File: src/rtl/muldiv_sequencer_pkg.sv
// Shared definitions for the HI/LO multiply/divide sequencer: op codes, FSM states,
// divide step count and small arithmetic helpers.
package muldiv_sequencer_pkg;

  typedef enum logic [1:0] {
    OP_MULTU = 2'b00,
    OP_MULT  = 2'b01,
    OP_DIVU  = 2'b10,
    OP_DIV   = 2'b11
  } mduOp_e;

  typedef enum logic [2:0] {
    ST_IDLE,
    ST_MUL,
    ST_DIV,
    ST_FIX,
    ST_DZ
  } mduState_e;

  localparam int DIV_STEPS = 32;

  function automatic logic [31:0] absVal(input logic [31:0] v);
    return v[31] ? -v : v;
  endfunction

  // Extending both operands to 64 bits makes the low 64 bits of the product exact for either signedness.
  function automatic logic [63:0] mulProduct(input logic [31:0] a, input logic [31:0] b,
                                             input logic isSigned);
    logic [63:0] aExt;
    logic [63:0] bExt;
    aExt = isSigned ? {{32{a[31]}}, a} : {32'b0, a};
    bExt = isSigned ? {{32{b[31]}}, b} : {32'b0, b};
    return aExt * bExt;
  endfunction

endpackage

File: src/rtl/muldiv_sequencer_if.sv
// Request/result bundle between control and the HI/LO sequencer.
interface muldiv_sequencer_if;
  logic        start;
  logic [1:0]  op;
  logic [31:0] a;
  logic [31:0] b;
  logic        mthi;
  logic        mtlo;
  logic [31:0] wdata;
  logic        busy;
  logic        done;
  logic        div_by_zero;
  logic [31:0] hi;
  logic [31:0] lo;

  modport master (output start, op, a, b, mthi, mtlo, wdata,
                  input  busy, done, div_by_zero, hi, lo);
  modport slave  (input  start, op, a, b, mthi, mtlo, wdata,
                  output busy, done, div_by_zero, hi, lo);
endinterface

File: src/rtl/muldiv_sequencer_div_step_unit.sv
// One combinational restoring-divide step on {remainder, quotient}, shifting MSB first.
module div_step_unit (
  input  logic [63:0] remQuo_i,
  input  logic [31:0] divisor_i,
  output logic [63:0] remQuo_o
);

  logic [32:0] shifted;
  logic        fits;
  logic [31:0] diff;

  assign shifted = {remQuo_i[63:32], remQuo_i[31]};
  assign fits    = shifted >= {1'b0, divisor_i};
  // When the trial subtract succeeds the result is below the divisor, so 32 bits suffice.
  assign diff    = shifted[31:0] - divisor_i;

  assign remQuo_o = fits ? {diff, remQuo_i[30:0], 1'b1}
                         : {shifted[31:0], remQuo_i[30:0], 1'b0};

endmodule

File: src/rtl/muldiv_sequencer.sv
// HI/LO unit: pipelined multiply, 32-step restoring divide, divide-by-zero shortcut and MTHI/MTLO writes.
module muldiv_sequencer
  import muldiv_sequencer_pkg::*;
#(
  parameter int MUL_LAT = 3
) (
  input logic               clk,
  input logic               rst,
  muldiv_sequencer_if.slave bus
);

  mduState_e   state_q, state_d;
  logic [5:0]  cnt_q, cnt_d;
  logic [63:0] remQuo_q, remQuo_d;
  logic [31:0] divisor_q, divisor_d;
  logic        negQuo_q, negQuo_d;
  logic        negRem_q, negRem_d;
  logic [31:0] hi_q, hi_d;
  logic [31:0] lo_q, lo_d;
  logic        done_q, done_d;
  logic        dbz_q, dbz_d;

  logic [63:0] prodPipe_q [MUL_LAT];
  logic [63:0] stepOut;
  logic        divSigned;

  assign divSigned = (bus.op == OP_DIV);

  div_step_unit u_step (
    .remQuo_i  (remQuo_q),
    .divisor_i (divisor_q),
    .remQuo_o  (stepOut)
  );

  // The product enters stage 0 on the accept edge and ripples down; only the accepted op's value is consumed.
  always_ff @(posedge clk) begin
    prodPipe_q[0] <= mulProduct(bus.a, bus.b, bus.op == OP_MULT);
    for (int i = 1; i < MUL_LAT; i++) prodPipe_q[i] <= prodPipe_q[i-1];
  end

  always_ff @(posedge clk) begin
    if (rst) begin
      state_q   <= ST_IDLE;
      cnt_q     <= '0;
      remQuo_q  <= '0;
      divisor_q <= '0;
      negQuo_q  <= 1'b0;
      negRem_q  <= 1'b0;
      hi_q      <= '0;
      lo_q      <= '0;
      done_q    <= 1'b0;
      dbz_q     <= 1'b0;
    end else begin
      state_q   <= state_d;
      cnt_q     <= cnt_d;
      remQuo_q  <= remQuo_d;
      divisor_q <= divisor_d;
      negQuo_q  <= negQuo_d;
      negRem_q  <= negRem_d;
      hi_q      <= hi_d;
      lo_q      <= lo_d;
      done_q    <= done_d;
      dbz_q     <= dbz_d;
    end
  end

  always_comb begin
    state_d   = state_q;
    cnt_d     = cnt_q;
    remQuo_d  = remQuo_q;
    divisor_d = divisor_q;
    negQuo_d  = negQuo_q;
    negRem_d  = negRem_q;
    hi_d      = hi_q;
    lo_d      = lo_q;
    done_d    = 1'b0;
    dbz_d     = dbz_q;
    case (state_q)
      ST_IDLE: begin
        if (bus.start) begin
          dbz_d = 1'b0;
          cnt_d = '0;
          if (!bus.op[1]) begin
            state_d = ST_MUL;
          end else if (bus.b == 32'd0) begin
            state_d  = ST_DZ;
            remQuo_d = {32'b0, bus.a};
          end else begin
            state_d   = ST_DIV;
            negQuo_d  = divSigned & (bus.a[31] ^ bus.b[31]);
            negRem_d  = divSigned & bus.a[31];
            remQuo_d  = {32'b0, divSigned ? absVal(bus.a) : bus.a};
            divisor_d = divSigned ? absVal(bus.b) : bus.b;
          end
        end else begin
          if (bus.mthi) hi_d = bus.wdata;
          if (bus.mtlo) lo_d = bus.wdata;
        end
      end
      ST_MUL: begin
        if (cnt_q == 6'(MUL_LAT - 1)) begin
          {hi_d, lo_d} = prodPipe_q[MUL_LAT-1];
          done_d       = 1'b1;
          state_d      = ST_IDLE;
        end else begin
          cnt_d = cnt_q + 6'd1;
        end
      end
      ST_DIV: begin
        remQuo_d = stepOut;
        cnt_d    = cnt_q + 6'd1;
        if (cnt_q == 6'(DIV_STEPS - 1)) state_d = ST_FIX;
      end
      ST_FIX: begin
        lo_d    = negQuo_q ? -remQuo_q[31:0] : remQuo_q[31:0];
        hi_d    = negRem_q ? -remQuo_q[63:32] : remQuo_q[63:32];
        done_d  = 1'b1;
        state_d = ST_IDLE;
      end
      ST_DZ: begin
        lo_d    = '1;
        hi_d    = remQuo_q[31:0];
        dbz_d   = 1'b1;
        done_d  = 1'b1;
        state_d = ST_IDLE;
      end
      default: state_d = ST_IDLE;
    endcase
  end

  assign bus.busy        = (state_q != ST_IDLE);
  assign bus.done        = done_q;
  assign bus.div_by_zero = dbz_q;
  assign bus.hi          = hi_q;
  assign bus.lo          = lo_q;

endmodule

File: src/flat_wrapper.sv
// flat-port wrapper written by rule: the top's interface ports become plain ports
module muldiv_sequencer_flat import muldiv_sequencer_pkg::*;
#(
  parameter int MUL_LAT = 3
)
  (clk, rst, bus_start, bus_op, bus_a, bus_b, bus_mthi, bus_mtlo, bus_wdata, bus_busy, bus_done, bus_div_by_zero, bus_hi, bus_lo);
  muldiv_sequencer_if bus_i ();
  input logic clk;
  input logic rst;
  input wire logic [$bits(bus_i.start)-1:0] bus_start;
  input wire logic [$bits(bus_i.op)-1:0] bus_op;
  input wire logic [$bits(bus_i.a)-1:0] bus_a;
  input wire logic [$bits(bus_i.b)-1:0] bus_b;
  input wire logic [$bits(bus_i.mthi)-1:0] bus_mthi;
  input wire logic [$bits(bus_i.mtlo)-1:0] bus_mtlo;
  input wire logic [$bits(bus_i.wdata)-1:0] bus_wdata;
  output wire logic [$bits(bus_i.busy)-1:0] bus_busy;
  output wire logic [$bits(bus_i.done)-1:0] bus_done;
  output wire logic [$bits(bus_i.div_by_zero)-1:0] bus_div_by_zero;
  output wire logic [$bits(bus_i.hi)-1:0] bus_hi;
  output wire logic [$bits(bus_i.lo)-1:0] bus_lo;
  assign bus_i.start = bus_start;
  assign bus_i.op = bus_op;
  assign bus_i.a = bus_a;
  assign bus_i.b = bus_b;
  assign bus_i.mthi = bus_mthi;
  assign bus_i.mtlo = bus_mtlo;
  assign bus_i.wdata = bus_wdata;
  assign bus_busy = bus_i.busy;
  assign bus_done = bus_i.done;
  assign bus_div_by_zero = bus_i.div_by_zero;
  assign bus_hi = bus_i.hi;
  assign bus_lo = bus_i.lo;
  muldiv_sequencer #(.MUL_LAT(MUL_LAT)) u_core (.clk(clk), .rst(rst), .bus(bus_i));
endmodule
File: config.mk
export PLATFORM = ihp-sg13g2
export DESIGN_NAME = muldiv_sequencer_flat
export DESIGN_NICKNAME = d
export VERILOG_FILES = /design/src/rtl/muldiv_sequencer_pkg.sv /design/src/rtl/muldiv_sequencer_if.sv /design/src/rtl/muldiv_sequencer_div_step_unit.sv /design/src/rtl/muldiv_sequencer.sv /design/src/flat_wrapper.sv
export SDC_FILE = /design/constraint.sdc
export NUM_CORES = 2
export LEC_CHECK = 0
export BUFFER_PORTS_ARGS = -buffer_cell sg13g2_buf_4
export CAP_MARGIN = 15
export CORE_UTILIZATION = 30
export CTS_BUF_LIST = sg13g2_buf_8
export CTS_CLUSTER_SIZE = 8
export DETAILED_ROUTE_END_ITERATION = 10
export GPL_TIMING_DRIVEN = 0
export PLACE_DENSITY = 0.44
export SYNTH_ARGS = -nofsm -noshare
export SYNTH_HDL_FRONTEND = slang
export SYNTH_SLANG_ARGS = --single-unit
File: constraint.sdc
create_clock -name clk -period 8.7 [get_ports clk]
set_input_delay 1.74 -clock clk [delete_from_list [all_inputs] [get_ports clk]]
set_output_delay 1.74 -clock clk [all_outputs]
set_load 0.02 [all_outputs]
==> results.md <==
* Worst R2R Path Depth at 48
* Tap cells at 0
* Initial Util at 0.301
* Final Util at 0.340
* Worst setup EP type: register
* Syn Area/Cell at 11.3 sq um
* Die X at 774 um
* Area leader, netlist: xnor2_1
* Critical R2R Launch: u_core.remQuo_q[31]
* Per-cell routed wire length at 40.4 um
* Layout cell share with drive strength beyond 1 at 0.106
* Metal3 WL at 303000 um
* Area contributors post-synth: xnor2_1 (20%), dfrbpq_1 (11%), nand2_1 (9.5%), o21ai_1 (7.9%), xor2_1 (5.6%)
* Sink Count at 365
* Final hold viol count at 0
* Fmax at 109 MHz
* Yosys warns at 2
* Crit path max-delay cell type: xnor2_1
* IO Count at 170
* Worst-path maximum fanout at 8
* WL Metal2 at 289000 um
* Full die area at 0.599 sq mm
* CTS tree: done
* Worst hold-check path type: register to register
* CP Class: input port to register
* 1st-iter DRT viols at 8864
* Endpoints failing setup at 4
* WHS Endpoint: u_core.prodPipe_q[0][171]
* P&R area growth vs syn at 12.9%
* Metal4 routed WL at 59200 um
* Slew headroom at 0.650
* Largest net degree at the start of global routing at 9
* CP dominant cell by count: o21ai_1
* Die Ht at 774 um
* Worst path required time at 8.79 ns
* Core area at 0.544 sq mm
* Fin crit share at 1.05
* Max-fanout violation count at 4
* First drt pass iteration count at 5
* R2R setup slack at 2.49 ns
* GRT overflow at 0
* Unique masters post-synth at 41
* Routed vias at 106000
* Hold path startpoint: u_core.prodPipe_q[0][107]
* Design Area, Final at 0.185 sq mm
* Post-DP Area at 0.173 sq mm
* Failing checks: fanout limit, setup timing
* CTS Hold Bufs at 0
* Worst slew pin tran at 0.878 ns
* RePlAce Congestion at 0.553
* Detail Route Antenna Nets at 0
* Root Driver: buf_8
* CP peak stage delay at 0.32 ns
* RSZ-0062 raised after global routing: true
* Port Buffers at 111
* Tmin final at 9.16 ns
* Worst r2r dst: u_core.remQuo_q[39]
* Clock Latency Late Sink at 0.33 ns
* Row count at 195
* Initial antenna violation count at 40
* First-pass GRT wire length at 877000 um
* Worst Path Arrival at 9.26 ns
* Hold path cells at 0
* Yosys top cell area share at 0.201
* # H-tree levels at 3
* Num CTS Buffers at 55
* Max-slew violations at 0
* Final wirelength at 659000 um
* HPWL after DPL at 576000 um
* Final Skew at 0.0270 ns
* DR DRC count at 0
* Synth Register Bits at 365
* Fin nets at 16400
* Vias in the first global route at 98200
* Min Hold Slack at 0.173 ns
* Clock buffer depth at 3
* Post-Syn Area at 0.164 sq mm
* Vias per cell at 6.51
* Worst Setup Start Kind: input port
* Total track usage at 0.136
* Status: finished with violations
* Register area share after synthesis at 0.109
* Post-route worst setup slack at -0.464 ns
* CTS clk-pin slew, worst paths at 0.04 ns
* Synth Instances at 14500
* Final setup TNS at -1.01 ns
* Max Cap Viol at 0
==> synth_stat cells <==
library cell	n
a21o_1	399
a21o_2	4
a21oi_1	932
a21oi_2	16
a221oi_1	212
a22oi_1	360
and2_1	317
and3_1	93
and3_2	2
and4_1	47
buf_1	1217
buf_16	24
buf_2	279
buf_4	171
buf_8	208
dfrbpq_1	365
inv_1	371
inv_2	2
inv_4	1
mux2_1	116
mux4_1	1
nand2_1	2150
nand2_2	4
nand2b_1	302
nand3_1	310
nand3b_1	49
nand4_1	301
nor2_1	1034
nor2_2	1
nor2b_1	189
nor3_1	244
nor3_2	4
nor4_1	47
nor4_2	6
o21ai_1	1418
or2_1	289
or3_1	87
or4_1	21
tiehi	1
xnor2_1	2264
xor2_1	636
==> state kept, by name, indices dropped and copies added, names as in the netlist <==
name                    cells
u_core.divisor_q           32
u_core.prodPipe_q         192
u_core.bus.lo              32
u_core.negQuo_q             1
u_core.cnt_q                6
u_core.bus.hi              32
u_core.remQuo_q            64
u_core.negRem_q             1
u_core.state_q              3
u_core.bus.done             1
u_core.bus.div_by_zero      1
==> cells by family (layout without fill, tap and decap cells) <==
| group | Yosys count | in the layout | synth area share |
|---|---|---|---|
| AO/OA/AOI/OAI | 3341 | 3341 | 0.206 |
| XOR/XNOR | 2900 | 2900 | 0.257 |
| buffers and inverters | 2273 | 3701 | 0.134 |
| flip-flops | 365 | 365 | 0.109 |
| multiplexers | 117 | 117 | 0.0131 |
| other | 1 | 381 | 0.0000443 |
| AND/OR/NAND/NOR | 5497 | 5497 | 0.281 |
==> cell type report <==
cell class,instances,area (sq um)
sequential,365,17900
clock buffer,57,1340
buffer,1876,20600
tie,365,2650
clock inverter,3,16.3
antenna,16,87.1
fill,37700,359000
multi-input combinational,11900,125000
inverter,374,2080
timing repair buffer,1391,15300
==> metrics by stage <==
stage	setup slack (ns)	instances
2_1_floorplan	1.31	14900
3_3_place_gp	-1.27	15000
3_5_place_dp	-3.65	15600
4_1_cts	-0.557	16000
5_1_grt	-0.910	16300
6_report	-0.464	16300
==> how the worst max path moves through the flow <==
stage | cells after the start | slack [ns] | to | start
6_report | 58 | -0.46 | u_core.prodPipe_q[0][63] | bus_b[6]
4_1_cts | 48 | -0.56 | u_core.prodPipe_q[0][63] | bus_a[8]
3_5_place_dp | 53 | -3.65 | u_core.prodPipe_q[0][63] | bus_b[8]
2_1_floorplan | 51 | 1.31 | u_core.prodPipe_q[0][63] | bus_b[4]
5_1_grt | 59 | -0.91 | u_core.prodPipe_q[0][63] | bus_a[9]
3_3_place_gp | 46 | -1.27 | u_core.prodPipe_q[0][63] | bus_b[4]
==> cell usage in the layout (no fill, tap or decap), types with 16 or more instances in the layout <==
| cell | n |
|---|---|
| a21o_1 | 396 |
| nor3_2 | 34 |
| inv_1 | 363 |
| nor4_1 | 41 |
| and3_1 | 91 |
| nor3_1 | 214 |
| nand3_1 | 310 |
| a21oi_2 | 69 |
| dfrbpq_1 | 365 |
| xnor2_1 | 2264 |
| a21oi_1 | 879 |
| xor2_1 | 636 |
| a221oi_1 | 212 |
| mux2_1 | 116 |
| buf_8 | 453 |
| nor2_2 | 32 |
| nand4_1 | 301 |
| nand3b_1 | 49 |
| and2_1 | 313 |
| buf_4 | 437 |
| buf_2 | 556 |
| nor2b_1 | 184 |
| and4_1 | 47 |
| a22oi_1 | 360 |
| nand2_1 | 2097 |
| o21ai_1 | 1418 |
| buf_1 | 1836 |
| or3_1 | 86 |
| buf_16 | 42 |
| tiehi | 365 |
| nor2_1 | 1003 |
| or4_1 | 21 |
| antennanp | 16 |
| nand2b_1 | 301 |
| or2_1 | 286 |
| nand2_2 | 57 |
==> metal layers <==
| layer | global-route usage | up-vias | share of wire |
|---|---|---|---|
| Metal1 | - | 51000 | - |
| Metal2 | 0.295 | 49800 | 0.44 |
| Metal3 | 0.231 | 4961 | 0.46 |
| Metal4 | 0.0184 | 319 | 0.090 |
| Metal5 | 0.00381 | - | 0.011 |
==> what timing repair did <==
| action | CTS | global route |
|---|---|---|
| pin swaps | 226 | 367 |
| setup endpoints to repair | 41 | 14 |
| setup buffers | 360 | 320 |
| gates resized for setup | 660 | 490 |
==> worst max-delay path: cells and delay by family <==
family | cells | cell delay [ns]
simple gates | 12 | 1.72
xor+xnor | 5 | 0.90
compound gates | 20 | 2.60
buf+inv | 20 | 2.13
mux | 1 | 0.16
Power is not shown: default switching activity piles up to over one toggle a cycle in this logic, so the estimate is an artifact.
